===== src/rtl/nn_pkg.sv =====
// Shared widths, FSM state encoding and vector typedefs for the hidden-layer
// sequencer and the neuron datapath it feeds.
package nn_pkg;

    localparam int DATA_W     = 10;
    localparam int NUM_INPUTS = 10;

    typedef enum logic [2:0] {
        IDLE  = 3'd0,
        FETCH = 3'd1,
        LOAD  = 3'd2,
        EVAL  = 3'd3,
        EMIT  = 3'd4,
        DONE  = 3'd5
    } hl_state_t;

    typedef logic        [DATA_W-1:0] word_t;
    typedef logic signed [DATA_W-1:0] sword_t;

    typedef word_t  [NUM_INPUTS-1:0] vec_t;
    typedef sword_t [NUM_INPUTS-1:0] svec_t;

endpackage


===== src/rtl/hidden_layer_sequencer.sv =====
// Time-multiplexes one shared neuron datapath over NUM_NEURONS hidden units:
// fetch weight row, load neuron operands, capture activation, stream result.
module hidden_layer_sequencer
    import nn_pkg::*;
#(
    parameter int NUM_NEURONS = 8,
    parameter int IDX_W       = (NUM_NEURONS > 1) ? $clog2(NUM_NEURONS) : 1
) (
    input  logic             clk,
    input  logic             rst_n,
    input  logic             start,
    input  vec_t             in_vec,
    input  logic             abort,
    output logic             busy,
    output logic             w_rd_en,
    output logic [IDX_W-1:0] w_addr,
    input  svec_t            w_rdata,
    output vec_t             nrn_in,
    output svec_t            nrn_weight,
    input  word_t            nrn_out,
    output logic             out_valid,
    input  logic             out_ready,
    output logic [IDX_W-1:0] out_idx,
    output word_t            out_data,
    output logic             done
);

    hl_state_t        state;
    vec_t             in_q;
    logic [IDX_W-1:0] idx;
    logic             last;

    assign last = (idx == IDX_W'(NUM_NEURONS - 1));

    // Control outputs decode straight from the state register so an
    // asynchronous reset or abort clears them without a cycle of lag.
    assign busy      = (state != IDLE);
    assign w_rd_en   = (state == FETCH);
    assign w_addr    = idx;
    assign out_valid = (state == EMIT);
    assign done      = (state == DONE);

    always_ff @(posedge clk or negedge rst_n) begin
        if (!rst_n) begin
            state      <= IDLE;
            in_q       <= '0;
            idx        <= '0;
            nrn_in     <= '0;
            nrn_weight <= '0;
            out_idx    <= '0;
            out_data   <= '0;
        end else if (abort) begin
            // Data registers deliberately keep their contents on abort.
            state <= IDLE;
        end else begin
            case (state)
                IDLE: begin
                    if (start) begin
                        in_q  <= in_vec;
                        idx   <= '0;
                        state <= FETCH;
                    end
                end
                FETCH: state <= LOAD;
                LOAD: begin
                    // Weight memory returns the row one cycle after the strobe.
                    nrn_weight <= w_rdata;
                    nrn_in     <= in_q;
                    state      <= EVAL;
                end
                EVAL: begin
                    out_data <= nrn_out;
                    out_idx  <= idx;
                    state    <= EMIT;
                end
                EMIT: begin
                    if (out_ready) begin
                        if (last) begin
                            state <= DONE;
                        end else begin
                            idx   <= idx + 1'b1;
                            state <= FETCH;
                        end
                    end
                end
                DONE:    state <= IDLE;
                default: state <= IDLE;
            endcase
        end
    end

endmodule


===== config.mk =====
export PLATFORM = ihp-sg13g2
export DESIGN_NAME = hidden_layer_sequencer
export DESIGN_NICKNAME = d
export VERILOG_FILES = /design/src/rtl/nn_pkg.sv /design/src/rtl/hidden_layer_sequencer.sv
export SDC_FILE = /design/constraint.sdc
export NUM_CORES = 1
export LEC_CHECK = 0
export ABC_AREA = 1
export BUFFER_PORTS_ARGS = -buffer_cell sg13g2_buf_2
export CELL_PAD_IN_SITES_DETAIL_PLACEMENT = 0
export CELL_PAD_IN_SITES_GLOBAL_PLACEMENT = 1
export CORE_ASPECT_RATIO = 1.5
export CORE_MARGIN = 24
export CORE_UTILIZATION = 30
export CTS_CLUSTER_SIZE = 7
export DETAILED_ROUTE_END_ITERATION = 12
export GPL_ROUTABILITY_DRIVEN = 0
export HOLD_SLACK_MARGIN = 0.03
export PLACE_DENSITY = 0.6
export SLEW_MARGIN = 20
export SYNTH_ARGS = -nofsm -noshare
export SYNTH_HDL_FRONTEND = slang
export SYNTH_SLANG_ARGS = --single-unit

===== constraint.sdc =====
create_clock -name clk -period 1.26 [get_ports clk]
set_input_delay 0 -clock clk [delete_from_list [all_inputs] [get_ports clk]]
set_output_delay 0 -clock clk [all_outputs]
set_load 0.01 [all_outputs]

===== ihp-sg13g2_excerpts/config.mk =====
# From ihp-sg13g2/config.mk (excerpt)
# The design's config.mk overrides what is set with ?=.
export DONT_USE_CELLS += \
sg13g2_lgcp_1 \
sg13g2_sighold \
sg13g2_slgcp_1 \
sg13g2_dfrbp_2
export IO_PLACER_V ?= Metal2
export IO_PLACER_H ?= Metal3
export MIN_ROUTING_LAYER    ?= Metal2
export MAX_ROUTING_LAYER    ?= Metal5

===== ihp-sg13g2_excerpts/tech.lef =====
# From ihp-sg13g2/lef/sg13g2_tech.lef (excerpt)
LAYER Metal2
  TYPE ROUTING ;
  DIRECTION VERTICAL ;
  PITCH 0.48 ;
  WIDTH 0.20 ;
END Metal2
LAYER Metal3
  TYPE ROUTING ;
  DIRECTION HORIZONTAL ;
  PITCH 0.42 ;
  WIDTH 0.20 ;
END Metal3
LAYER Metal4
  TYPE ROUTING ;
  DIRECTION VERTICAL ;
  PITCH 0.48 ;
  WIDTH 0.20 ;
END Metal4
LAYER Metal5
  TYPE ROUTING ;
  DIRECTION HORIZONTAL ;
  PITCH 0.42 ;
  WIDTH 0.20 ;
END Metal5
# From ihp-sg13g2/lef/sg13g2_stdcell.lef (excerpt)
SITE CoreSite
  CLASS CORE ;
  SIZE 0.48 BY 3.78 ;
END CoreSite

===== ihp-sg13g2_excerpts/setRC.tcl =====
# From ihp-sg13g2/setRC.tcl (excerpt)
# Resistance in kohm and capacitance in pF, per um of wire. Final timing uses extracted values instead.
set_layer_rc -layer Metal2 -resistance 2.53519E-03 -capacitance 1.69121E-04
set_layer_rc -layer Metal3 -resistance 1.54329E-03 -capacitance 1.82832E-04
set_layer_rc -layer Metal4 -resistance 6.31424E-04 -capacitance 1.66454E-04
set_layer_rc -layer Metal5 -resistance 6.84051E-04 -capacitance 8.57431E-05
set_wire_rc -signal -resistance 2.07259E-03 -capacitance 1.73072E-04
set_wire_rc -clock -resistance 2.48603E-03 -capacitance 1.44812E-04

===== ihp-sg13g2_excerpts/cells.lib =====
/* Parts of the Liberty data used for synthesis and timing (excerpt, values as in the source). It
   holds, for a selection of cell families, the type with the most instances after synthesis (run
   1). It also covers part of the worst setup path after layout (run 1). Delay tables are given for
   some arcs of that path. Further tables are examples, with their first few index points only.
   Other cells, attributes and tables are omitted. */
/* ihp-sg13g2/lib/sg13g2_stdcell_typ_1p20V_25C.lib */
library (sg13g2_stdcell_typ_1p20V_25C) {
  delay_model : table_lookup;
  capacitive_load_unit (1,pf);
  leakage_power_unit : "1pW";
  time_unit : "1ns";
  voltage_unit : "1V";
  nom_temperature : 25;
  nom_voltage : 1.2;
  operating_conditions (sg13g2_stdcell_typ_1p20V_25C) {
    process : 1;
    temperature : 25;
    voltage : 1.2;
  }
  power_lut_template (POWER_7x7ds1) {
    variable_1 : input_transition_time;
    variable_2 : total_output_net_capacitance;
  }
  lu_table_template (TIMING_DELAY_7x7ds1) {
    variable_1 : input_net_transition;
    variable_2 : total_output_net_capacitance;
  }
  power_lut_template (passive_POWER_7x1ds1) {
    variable_1 : input_transition_time;
  }
  cell (sg13g2_buf_8) {
    area : 23.5872;
    pin (X) {
      direction : "output";
      function : "A";
      timing () {
        related_pin : "A";
        timing_sense : positive_unate;
        timing_type : combinational;
        cell_rise (TIMING_DELAY_7x7ds1) {
          index_1 ("0.0186, 0.0966, 0.174, 0.3294, 0.6408, 1.263, 2.5074");
          index_2 ("0.001, 0.1872, 0.312, 0.5184, 0.864, 1.44, 2.4");
          values ( \
            "0.0558704, 0.128711, 0.172578, 0.244419, 0.365035, 0.565099, 0.898737", \
            "0.0936785, 0.167695, 0.211413, 0.283443, 0.403843, 0.604508, 0.938082", \
            "0.118276, 0.194256, 0.23788, 0.309986, 0.430223, 0.630608, 0.964049", \
            "0.153844, 0.234287, 0.277558, 0.348997, 0.468887, 0.668695, 1.00243", \
            "0.202884, 0.292883, 0.335451, 0.406911, 0.526009, 0.725633, 1.05896", \
            "0.269509, 0.377137, 0.419155, 0.489546, 0.608051, 0.806617, 1.13888", \
            "0.359444, 0.487487, 0.536873, 0.606497, 0.725066, 0.923544, 1.25452" \
          );
        }
      }
    }
    pin (A) {
      direction : "input";
      capacitance : 0.00856578;
    }
  }
  cell (sg13g2_dfrbpq_1) {
    area : 48.9888;
    cell_leakage_power : 510.516;
    pin (Q) {
      direction : "output";
      function : "IQ";
      timing () {
        related_pin : "CLK";
        timing_sense : non_unate;
        timing_type : rising_edge;
        cell_rise (TIMING_DELAY_7x7ds1) {
          index_1 ("0.0186, 0.0966, 0.174, 0.3294, 0.6408, 1.263, 2.5074");
          index_2 ("0.001, 0.0234, 0.039, 0.0648, 0.108, 0.18, 0.3");
          values ( \
            "0.156312, 0.221556, 0.264872, 0.336742, 0.456284, 0.655461, 0.98727", \
            "0.193883, 0.259702, 0.303134, 0.374646, 0.494267, 0.693571, 1.02603", \
            "0.219552, 0.28525, 0.328671, 0.400172, 0.519756, 0.718981, 1.05283", \
            "0.258003, 0.323679, 0.367198, 0.438686, 0.558207, 0.75734, 1.0894", \
            "0.313349, 0.378983, 0.422406, 0.494019, 0.613563, 0.812697, 1.14462", \
            "0.389671, 0.455303, 0.498808, 0.570266, 0.689911, 0.889149, 1.22102", \
            "0.492522, 0.55849, 0.601935, 0.673454, 0.793027, 0.992345, 1.32417" \
          );
        }
      }
    }
    pin (CLK) {
      direction : "input";
      capacitance : 0.00276968;
      internal_power () {
        rise_power (passive_POWER_7x1ds1) {
          index_1 ("0.0186, 0.0966, 0.174");
          values ( \
            "0.0110468, 0.0106605, 0.0106869" \
          );
        }
      }
    }
    pin (D) {
      direction : "input";
      capacitance : 0.00141962;
    }
    pin (RESET_B) {
      direction : "input";
      capacitance : 0.00508666;
    }
    ff (IQ,IQN) {
      clear : "RESET_B'";
      clocked_on : "CLK";
      next_state : "D";
    }
  }
  cell (sg13g2_inv_1) {
    area : 5.4432;
    cell_leakage_power : 63.0032;
    pin (Y) {
      direction : "output";
      function : "!(A)";
    }
    pin (A) {
      direction : "input";
      capacitance : 0.00286745;
    }
  }
  cell (sg13g2_mux2_1) {
    area : 18.144;
    cell_leakage_power : 246.339;
    pin (X) {
      direction : "output";
      function : "(!S*A0)+(S*A1)";
      internal_power () {
        related_pin : "S";
        rise_power (POWER_7x7ds1) {
          index_1 ("0.0186, 0.0966");
          index_2 ("0.001, 0.0234, 0.039");
          values ( \
            "0.00907677, 0.00945737, 0.00948487", \
            "0.00898543, 0.00934673, 0.00940513" \
          );
        }
      }
    }
    pin (A0) {
      direction : "input";
      capacitance : 0.00278055;
    }
    pin (A1) {
      direction : "input";
      capacitance : 0.00288461;
    }
    pin (S) {
      direction : "input";
      capacitance : 0.00505031;
    }
  }
  cell (sg13g2_nand2_1) {
    area : 7.2576;
    cell_leakage_power : 81.2456;
    pin (Y) {
      direction : "output";
      function : "!(A*B)";
    }
    pin (A) {
      direction : "input";
      capacitance : 0.00288593;
    }
    pin (B) {
      direction : "input";
      capacitance : 0.00297812;
    }
  }
}

# After elaboration in Yosys (flattened, before gate mapping)

Cells that the tools add are included.

$add $sub $neg: 1
Eq/ne operators: 11
Muxes and demuxes: 9
Bitwise operators: 1
Reduce and logical (&&, ||, !) cells: 8

Operator list:

| operator                                                                | count |
|---|---|
| 3-bit two-way mux                                                       | 7 |
| 3-bit case mux with 5 select lines                                      | 1 |
| 3-bit equality test, second input constant                              | 3 |
| 3-bit by 2-bit equality test with 1-bit output, second input constant   | 2 |
| 3-bit case mux with 2 select lines                                      | 1 |
| 2-bit AND reduction                                                     | 3 |
| 5-bit AND reduction                                                     | 1 |
| 2-bit inequality test, second input constant                            | 2 |
| 3-bit by 1-bit adder with 3-bit output, second input constant           | 1 |
| 3-bit by 1-bit equality test with 1-bit output, second input constant   | 1 |
| 3-bit zero test                                                         | 1 |
| 3-bit by 2-bit inequality test with 1-bit output, second input constant | 1 |
| 3-bit inequality test, second input constant                            | 1 |
| 3-bit AND reduction                                                     | 1 |
| 3-bit nonzero test                                                      | 1 |
| 2-bit by 1-bit inequality test with 1-bit output, second input constant | 1 |
| 2-bit nonzero test                                                      | 1 |
| 1-bit inverter                                                          | 1 |

Register bits after elaboration: 319
Input bits: 215
Output and inout bits: 220
Word-level logic and storage cells: 64

# Longest topological paths before layout

Gate-level depths: netlist (run 1).

Depth after elaboration: 5
Mapped depth: 8
Mapped depth without buffers: 7

# Worst setup path before layout (run 1)

Ideal clock, no wire load.

Path type: reg2reg
Start point: register state[2]
End point: register nrn_in[60] (netlist bit)
Setup time: 0.118 ns
Arrival time: 0.835 ns
Data required time: 1.142 ns
Path slack: 0.307 ns
Cell stages (with the launch flop): 8
Buffers on the path: 4
Clock period less this slack: 0.953 ns
Cell sequence: dfrbpq_1 -> buf_8 -> nor2_2 -> nand3_1 -> buf_4 -> buf_8 -> buf_8 -> mux2_1

Longest elaborated chain between the ends: 2

Ends and longest elaborated chain:

| item                                           | RTL line                     | RTL |
|---|---|---|
| start: declaration                             | hidden_layer_sequencer.sv:28 | `hl_state_t state;` |
| start signal: assignment                       | hidden_layer_sequencer.sv:45 | `state <= IDLE;` |
| start signal: assignment                       | hidden_layer_sequencer.sv:54 | `state <= IDLE;` |
| start signal: assignment                       | hidden_layer_sequencer.sv:61 | `state <= FETCH;` |
| 3-bit by 2-bit equality test with 1-bit output | hidden_layer_sequencer.sv:56 | `case (state)` |
| 2-bit AND reduction (no line)                  | --                           |  |
| end signal: assignment                         | hidden_layer_sequencer.sv:68 | `nrn_in <= in_q;` |
| end: declaration                               | hidden_layer_sequencer.sv:18 | `output vec_t nrn_in,` |

No other way between the ends.
A chain may end at the register's enable or synchronous reset.

# Worst setup path after layout (run 1)

Start point: register state[0]
End point: register nrn_weight[20] (netlist bit)

Longest elaborated chain between the ends: 2

Ends and longest elaborated chain:

| item                                           | RTL line                     | RTL |
|---|---|---|
| 3-bit by 2-bit equality test with 1-bit output | hidden_layer_sequencer.sv:56 |  |
| 2-bit AND reduction (no line)                  | --                           |  |
| end signal: assignment                         | hidden_layer_sequencer.sv:67 | `nrn_weight <= w_rdata;` |
| end: declaration                               | hidden_layer_sequencer.sv:19 | `output svec_t nrn_weight,` |

No other way between the ends.

# The excerpt's cells in the synthesized netlist (run 1)

Cells by type:

| cell type                     | count | total area (um^2) |
|---|---|---|
| dfrbpq_1                      | 319   | 15627.4 |
| mux2_1                        | 228   | 4136.8 |
| nand2_1                       | 66    | 479.0 |
| inv_1                         | 52    | 283.0 |
| buf_8                         | 26    | 613.3 |
| types not in the excerpt (13) | 174   | 1658.3 |
| total                         | 865   | 22797.9 |

# Cell delays on the worst setup path of the routed design (run 1)

With extracted wires. A load is pins plus wire; the timer also models wire resistance, so a delay can differ from the table's value at that load.

Path type: reg2reg
Clock arrival at the launching flip-flop: 0.2740 ns

Arcs:

| cell type | pins     | edges        | wire delay to the input (ns) | slew at the input (ns) | load capacitance (pF) | cell delay (ns) |
|---|---|---|---|---|---|---|
| dfrbpq_1  | CLK to Q | rise to rise | 0.0000                       | 0.0240                 | 0.0215                | 0.2185 |
| inv_1     | A to Y   | rise to fall | 0.0002                       | 0.0943                 | 0.0164                | 0.0922 |
| nand3_1   | A to Y   | fall to rise | 0.0000                       | 0.0716                 | 0.0047                | 0.0543 |
| buf_4     | A to X   | rise to rise | 0.0000                       | 0.0514                 | 0.0204                | 0.1041 |
| buf_8     | A to X   | rise to rise | 0.0006                       | 0.0375                 | 0.0723                | 0.0924 |
| buf_2     | A to X   | rise to rise | 0.0014                       | 0.0481                 | 0.0333                | 0.1196 |
| buf_2     | A to X   | rise to rise | 0.0005                       | 0.0772                 | 0.0553                | 0.1667 |
| mux2_1    | S to X   | rise to fall | 0.0008                       | 0.1193                 | 0.0065                | 0.1944 |

Arrival time: 1.3198 ns
Data required time: 1.4117 ns
Path slack: 0.0919 ns

==> run_results.csv, run 1 <==
group,metric,value,unit
timing,drv_slew,0,
hold_path,hold_end,"state[0]",
setup_path,slowest_delay,0.22,ns
cts,insertion_delay,0.28,ns
timing,layout_setup_ws,0.09191,ns
setup_path,crit_start,"state[0]",
routing,drt_pass1_iterations,4,
synth,syn_area_per_cell,26.36,um2
routing,drtIter0Drc,295,
floorplanning,fp-row-count,88,
setup_path,critPathBufInv,5,
timing,tightest_slew,0.2413,ns
timing,slew_headroom,0.9038,
global_route,grt_pass1_wl,81710,um
timing,worst_hold_slack,0.08235,ns
setup_path,arrival,1.32,ns
floorplanning,core_area,74720,um2
routing,routed_via_density,5.326,
floorplanning,die_x,273.1,um
setup_path,cpLargestDelayFamily,"buffers and inverters",
routing,routed_wl,57630,um
setup_path,required,1.41,ns
floorplanning,num_tap_cells,0,
timing,min_period,1.168,ns
setup_path,cpMaxStageDelayCell,"dfrbpq_1",
layout,layout_common_cells,"buf_2, dfrbpq_1, mux2_1, dlygate4sd3_1, buf_1",
job,cap_violations,0,
cts,path_clk_slew,0.02,ns
layout,layout_commonest_cell,"buf_2",
routing,final_antenna_net_count,0,
hold_path,worstHoldPathCells,5,
synth,ys_seq_area_frac,0.6855,
timing,drv_fanout,0,
synth,synth_seq_cells,319,
synth,ys_types,18,
layout,drive_gt1_frac,0.3417,
global_route,grt_pass1_vias,10182,
cts,root_buffer,"buf_16",
cts,clockBufferDepth,3,
placed_design,place_ws,-0.2995,ns
pwr,peakVddDrop,17900,uV
synth,synthesis.area,22800,um2
routing,num_vias,8867,
layout,nets,1879,
setup_path,reg2reg_slack,0.09,ns
cts,cts_max_level,3,
floorplanning,die_h,385.6,um
global_route,antenna_found_initial,0,
setup_path,critical_path.max_fanout,8,
layout,antenna_cells,0,
synth,syn_nets,1080,
setup_path,crit_top_cell,"buf_2",
floorplanning,ioPinCount,435,
timing,setup_violations,0,
pwr,powerDensity,1221,nW/um2
timing,finalHoldViolCount,0,
routing,wl_per_cell,34.61,um
timing,fmax,0.8561,GHz
global_route,gr-total-overflow,0,
placed_design,dp_hpwl,45410,um
layout,area_growth,46.47,%
cts,cts_tree,"done",
pwr,p_total,40780,uW
routing,drc,0,
floorplanning,start_util,0.3051,
setup_path,crit_type,"reg2reg",
floorplanning,dieArea,105300,um2
placed_design,port-buffer-count,434,
timing,fin_skew,0.004205,ns
setup_path,worstReg2RegStart,"state[0]",
global_route,grt_max_degree,9,
setup_path,rr_worst_depth,7,
setup_path,r2r_end,"nrn_weight[20]",
hold_path,hold_start,"out_ready",
cts,numCtsBuffers,55,
run_status,status,"complete, no violations",
global_route,grt_usage,0.06963,
synth,postSynthCellCount,865,
setup_path,path_cells,"inv_1 -> nand3_1 -> buf_4 -> buf_8 -> buf_2 -> buf_2 -> mux2_1",
setup_path,cp-start-kind,"flop",
pwr,power_leakage,2.910,uW
setup_path,critPathCaptureType,"flop",
timing,period_share,0.9271,
hold_path,holdCritPathClass,"in2reg",
timing,rsz0062_at_grt,"no",
synth,yosysWarnings,1,
cts,numClockSinks,319,
## how the worst max path moves through the flow
stage                           to  depth (start not counted)  slack [ns]
finish              nrn_weight[20]                          7        0.09
global route              in_q[45]                          7       0.001
CTS                 nrn_weight[34]                          7        0.03
detailed placement      nrn_in[69]                          8       -0.30
global placement        nrn_in[23]                          7        0.04
floorplan               nrn_in[60]                          7        0.31
## sequential cells by signal, summed over array words and instances (netlist names)
signal      count
in_q          100
nrn_in        100
nrn_weight    100
out_data       10
out_idx         3
state           3
w_addr          3
## power breakdown
part	switching (uW)	internal (uW)	total [uW]
Sequential	1520	20400	21900
Combinational	4030	5060	9090
Clock	3170	6630	9800
## routing by layer
layer	vias to the layer above	track usage	wire length, um
Metal5	-	0	0
Metal4	0	0	79
Metal3	16	0.1277	29730
Metal2	4050	0.1525	27820
Metal1	4801	-	-
## repair_timing
action | in CTS | in global routing
setup buffers | 2 | 0
gates resized for setup | 4 | 4
setup endpoints to repair | 36 | 19
pin swaps | 1 | 0
hold endpoints to repair | 213 | 0
hold buffers | 211 | 0
## logic make-up after synthesis
logic type | share of synthesized area
flops | 0.6855
mux | 0.1815
simple gates | 0.04528
buf+inv | 0.05348
compound gates | 0.03430
## cell usage after synthesis
cell / count / area, um2
nand3_1: 6 / 54.43
buf_16: 1 / 45.36
a21oi_1: 42 / 381.0
mux2_1: 228 / 4137
nand2_1: 66 / 479.0
nor2_1: 43 / 312.1
nor3_1: 5 / 45.36
buf_8: 26 / 613.3
buf_2: 1 / 9.072
nand2_2: 2 / 21.77
buf_1: 1 / 7.258
nor2_2: 10 / 108.9
dfrbpq_1: 319 / 15630
buf_4: 18 / 261.3
o21ai_1: 43 / 390.1
nor4_1: 1 / 10.89
inv_1: 52 / 283.0
a22oi_1: 1 / 10.85
## through the flow
step           cell area [um2]  setup TNS, ns    util  std cells
2_1_floorplan            22800              0       -        865
3_3_place_gp             27260              0  0.3648       1390
3_5_place_dp             27290         -3.873  0.3653       1395
4_1_cts                  33380              0  0.4467       1665
5_1_grt                  33390              0  0.4469       1665
6_report                 33390              0  0.4469       1665
## area by class of cell
class | count | area, um2
Multi-Input combinational cell | 447 | 5951
Inverter | 52 | 283.0
Clock buffer | 58 | 2609
Fill cell | 4191 | 41330
Timing Repair Buffer | 789 | 8921
Sequential cell | 319 | 15630
## tightest hold or removal path: stages
cell and delay [ns]:
buf_2 0.06, inv_1 0.03, nand3_1 0.07, nand2_1 0.08, a22oi_1 0.06
Note: power is estimated with default switching activity, not from simulation.
==> inputs of run 2 (changes only) <==
--- a/config.mk
+++ b/config.mk
@@ -11,12 +11,12 @@
 export CELL_PAD_IN_SITES_GLOBAL_PLACEMENT = 1
 export CORE_ASPECT_RATIO = 1.5
 export CORE_MARGIN = 24
-export CORE_UTILIZATION = 30
+export CORE_UTILIZATION = 42
 export CTS_CLUSTER_SIZE = 7
 export DETAILED_ROUTE_END_ITERATION = 12
 export GPL_ROUTABILITY_DRIVEN = 0
 export HOLD_SLACK_MARGIN = 0.03
-export PLACE_DENSITY = 0.6
+export PLACE_DENSITY = 0.84
 export SLEW_MARGIN = 20
 export SYNTH_ARGS = -nofsm -noshare
 export SYNTH_HDL_FRONTEND = slang
==> run_results.csv, run 2 (same netlist as run 1, synthesis figures left out) <==
group,metric,value,unit
timing,drv_slew,0,
timing,fin_skew,0.007070,ns
timing,drv_fanout,0,
timing,rsz0062_at_grt,"no",
layout,regArea,15630,um2
global_route,antenna_found_initial,0,
layout,layout_common_cells,"buf_2, dfrbpq_1, mux2_1, dlygate4sd3_1, buf_1",
pwr,peakVddDrop,20840,uV
routing,drt_pass1_iterations,4,
setup_path,path_cells,"dlygate4sd3_1 -> buf_2 -> nor2_2 -> nand3_1 -> buf_8 -> buf_8 -> buf_2 -> buf_1 -> o21ai_1",
cts,root_buffer,"buf_16",
setup_path,required,1.39,ns
routing,wl_per_cell,34.96,um
setup_path,crit_type,"in2reg",
floorplanning,fp-row-count,74,
hold_path,hold_end,"w_addr[0]",
layout,area_growth,45.76,%
setup_path,worstReg2RegStart,"state[2]",
routing,drtIter0Drc,480,
setup_path,cp-start-kind,"input pin",
global_route,grt_usage,0.09488,
layout,fill_cells,2281,
layout,nets,1889,
timing,tightest_slew,0.2558,ns
routing,routed_wl,58560,um
floorplanning,core_area,53170,um2
timing,slew_headroom,0.8980,
placed_design,place_ws,0.09533,ns
floorplanning,start_util,0.4288,
timing,worst_hold_slack,0.09645,ns
setup_path,cpMaxStageDelayCell,"dlygate4sd3_1",
timing,finalHoldViolCount,0,
global_route,grt_pass1_wl,84760,um
hold_path,hold_start,"out_ready",
layout,antenna_cells,0,
timing,setup_violations,0,
setup_path,critPathCaptureType,"flop",
routing,dr_wl_metal3,24880,um
global_route,gr-total-overflow,0,
pwr,power_leakage,1.614,uW
setup_path,r2r_end,"nrn_in[19]",
routing,metal4_length,1250,um
cts,insertion_delay,0.27,ns
global_route,grt_pass1_vias,10330,
placed_design,dp_hpwl,41770,um
job,cap_violations,0,
cts,clockBufferDepth,3,
routing,num_vias,9497,
floorplanning,dieArea,79410,um2
placed_design,port-buffer-count,434,
timing,layout_setup_ws,0.08080,ns
layout,layout_commonest_cell,"buf_2",
routing,final_antenna_net_count,0,
timing,fmax,0.8480,GHz
cts,numCtsBuffers,55,
cts,numClockSinks,319,
global_route,grt_max_degree,9,
setup_path,rr_worst_depth,7,
layout,largestRegisters,"in_q x100, nrn_in x100, nrn_weight x100",
hold_path,holdCritPathClass,"in2reg",
floorplanning,die_h,333.3,um
timing,period_share,0.9359,
routing,topRoutingLayerUsed,"Metal4",
hold_path,worstHoldPathCells,6,
timing,min_period,1.179,ns
routing,wl_metal2,32430,um
floorplanning,die_x,238.2,um
floorplanning,ioPinCount,435,
layout,drive_gt1_frac,0.3284,
cts,cts_max_level,3,
routing,routed_via_density,5.670,
setup_path,slowest_delay,0.37,ns
pwr,powerDensity,1231,nW/um2
routing,drc,0,
cts,cts_tree,"done",
layout,multi_input_area,5951,um2
run_status,status,"complete, no violations",
setup_path,arrival,1.31,ns
setup_path,critical_path.max_fanout,8,
floorplanning,num_tap_cells,0,
setup_path,reg2reg_slack,0.10,ns
timing,setup_tns,0,ns
cts,path_clk_slew,0.02,ns
[run 2: changes by cell type in the layout (fill, tap and decap cells not counted)]
cell and change:
buf_4 -2, buf_2 -4, buf_1 +29, buf_8 -13
[run 2: power by group]
| part | switching (uW) | internal, uW |
|---|---|---|
| logic | 4180 | 4970 |
| clock network | 3100 | 6630 |
| registers | 1640 | 20400 |
[run 2: routing by layer]
metal | GRT usage | up-vias
Metal1 | - | 4818
Metal2 | 0.2443 | 4520
Metal3 | 0.1434 | 159
Metal4 | 0.002761 | 0
Metal5 | 0 | -
[run 2: final cells by class]
type	instances	share of cell area
Clock buffer	58	0.07852
Inverter	52	0.008518
Multi-Input combinational cell	447	0.1791
Sequential cell	319	0.4703
Timing Repair Buffer	799	0.2636
[run 2: worst max path at each step]
stage                   from          to
global route        state[2]  nrn_in[19]
floorplan           state[2]  nrn_in[60]
CTS                 state[2]  nrn_in[27]
finish                 abort  nrn_in[19]
global placement    state[2]  nrn_in[27]
detailed placement  state[0]  nrn_in[27]
[run 2: metrics by stage]
stage	std cells	total power (uW)	util	area (um2)
final	1675	40890	0.6250	33230
after global routing	1675	42390	0.6250	33230
after floorplan	865	26250	-	22800
after detailed placement	1406	30560	0.5111	27170
after global placement	1405	30270	0.5110	27170
after CTS	1675	40780	0.6250	33230
[run 2: worst max-delay path: cells and delay by family]
kind                   cells  cell delay (ns)
AND/OR/NAND/NOR            2             0.27
buffers and inverters      6             0.92
AO/OA/AOI/OAI              1             0.12
[run 2: what timing repair did]
item | CTS | global route
setup buffers | 0 | 0
gates resized for setup | 0 | 1
setup endpoints to repair | 0 | 1
endpoints found under the hold margin | 213 | 0
hold buffers | 211 | 0
==> inputs of run 3 (changes only) <==
--- a/config.mk
+++ b/config.mk
@@ -11,12 +11,12 @@
 export CELL_PAD_IN_SITES_GLOBAL_PLACEMENT = 1
 export CORE_ASPECT_RATIO = 1.5
 export CORE_MARGIN = 24
-export CORE_UTILIZATION = 42
+export CORE_UTILIZATION = 35
 export CTS_CLUSTER_SIZE = 7
 export DETAILED_ROUTE_END_ITERATION = 12
 export GPL_ROUTABILITY_DRIVEN = 0
 export HOLD_SLACK_MARGIN = 0.03
-export PLACE_DENSITY = 0.84
+export PLACE_DENSITY = 0.72
 export SLEW_MARGIN = 20
 export SYNTH_ARGS = -nofsm -noshare
 export SYNTH_HDL_FRONTEND = slang
==> run_results.csv, run 3 (same netlist as run 1, synthesis figures left out) <==
group,metric,value,unit
run_status,status,"complete, no violations",
placed_design,place_ws,0.01799,ns
routing,num_vias,9077,
timing,setup_tns,0,ns
floorplanning,start_util,0.3531,
timing,setup_violations,0,
pwr,powerDensity,1224,nW/um2
setup_path,worstReg2RegStart,"state[0]",
layout,largestRegisters,"in_q x100, nrn_in x100, nrn_weight x100",
routing,drtIter0Drc,297,
setup_path,arrival,1.32,ns
routing,wl_per_cell,34.13,um
placed_design,dp_hpwl,43950,um
setup_path,cp-start-kind,"flop",
timing,finalHoldViolCount,0,
timing,fin_skew,0.006033,ns
timing,drv_slew,0,
timing,drv_fanout,0,
setup_path,crit_type,"reg2reg",
layout,layout_commonest_cell,"buf_2",
layout,regArea,15630,um2
job,cap_violations,0,
cts,postCtsSetupBuffers,0,
routing,dr_wl_metal3,29640,um
pwr,peakVddDrop,12900,uV
layout,nets,1893,
routing,routed_wl,57310,um
hold_path,holdCritPathClass,"in2reg",
layout,final_cell_area,33210,um2
timing,layout_setup_ws,0.09420,ns
setup_path,crit_end,"nrn_weight[68]",
timing,fmax,0.8578,GHz
layout,drive_gt1_frac,0.3300,
pwr,power_leakage,2.306,uW
global_route,grt_pass1_wl,83260,um
routing,routed_via_density,5.406,
cts,root_buffer,"buf_16",
cts,cts_max_level,3,
global_route,antenna_found_initial,0,
floorplanning,die_x,256.4,um
setup_path,crit_start,"state[0]",
layout,multi_input_area,5951,um2
global_route,grt_pass1_vias,10331,
setup_path,reg2reg_slack,0.09,ns
floorplanning,fp-row-count,82,
timing,rsz0062_at_grt,"no",
cts,numCtsBuffers,55,
timing,tightest_slew,0.2369,ns
layout,area_growth,45.65,%
cts,clockBufferDepth,3,
routing,wl_metal2,27210,um
floorplanning,ioPinCount,435,
setup_path,r2r_end,"nrn_weight[68]",
global_route,grt_max_degree,9,
placed_design,postPlaceCellArea,27120,um2
layout,antenna_cells,0,
setup_path,rr_worst_depth,6,
cts,numClockSinks,319,
timing,period_share,0.9252,
cts,cts_tree,"done",
floorplanning,num_tap_cells,0,
layout,fill_cells,3288,
timing,min_period,1.166,ns
floorplanning,dieArea,92450,um2
cts,path_clk_slew,0.03,ns
global_route,grt_usage,0.08043,
layout,post-route-util,0.5142,
floorplanning,die_h,360.6,um
timing,slew_headroom,0.9055,
placed_design,port-buffer-count,434,
layout,layout_common_cells,"buf_2, dfrbpq_1, mux2_1, dlygate4sd3_1, buf_1",
routing,metal4_length,462,um
floorplanning,core_area,64570,um2
setup_path,critical_path.max_fanout,8,
setup_path,required,1.41,ns
routing,final_antenna_net_count,0,
setup_path,critPathCaptureType,"flop",
global_route,gr-total-overflow,0,
cts,insertion_delay,0.27,ns
routing,drt_pass1_iterations,4,
routing,drc,0,
## run 3: power by group
part / total [uW] / switching (uW) / internal (uW)
logic: 8990 / 4060 / 4930
registers: 21900 / 1570 / 20400
clock network: 9710 / 3080 / 6620
## run 3: how the worst min path moves through the flow
| stage | depth (start not counted) | end | start |
|---|---|---|---|
| after floorplan | 1 | state[1] | abort |
| after global placement | 2 | state[1] | abort |
| after detailed placement | 2 | state[1] | abort |
| after CTS | 5 | state[0] | out_ready |
| after global routing | 2 | nrn_weight[65] | rst_n |
| final | 5 | state[0] | out_ready |
## run 3: timing repair
action | 4_1_cts | 5_1_grt
hold endpoints to repair | 214 | 0
gates resized for setup | 0 | 12
setup endpoints to repair | 0 | 57
hold buffers | 211 | 0
## run 3: routing by layer
layer   vias up  GRT usage  share of wire
Metal1     4836          -              -
Metal2     4174     0.1753           0.47
Metal3       65     0.1472           0.52
Metal4        2   0.001064         0.0081
Metal5        -          0       0.000087
## run 3: critical path, cell delays in order (launching register included)
cell and delay (ns):
dfrbpq_1 0.21, inv_1 0.08, nand3_1 0.08, buf_4 0.14, buf_4 0.13, buf_1 0.19
mux2_1 0.21
## run 3: area by class of cell
cell class,count,share of cell area
clock buffers,58,0.07858
inverters,52,0.008524
multi-input cells,447,0.1792
flip-flops and latches,319,0.4706
repair buffers,803,0.2630
## run 3: stage by stage
stage | hold WS [ns] | std cells | power [uW]
2_1_floorplan | 0.06144 | 865 | 26250
3_3_place_gp | 0.1582 | 1409 | 30410
3_5_place_dp | 0.1638 | 1410 | 30610
4_1_cts | 0.06292 | 1679 | 40830
5_1_grt | 0.09303 | 1679 | 42300
6_report | 0.1036 | 1679 | 40640
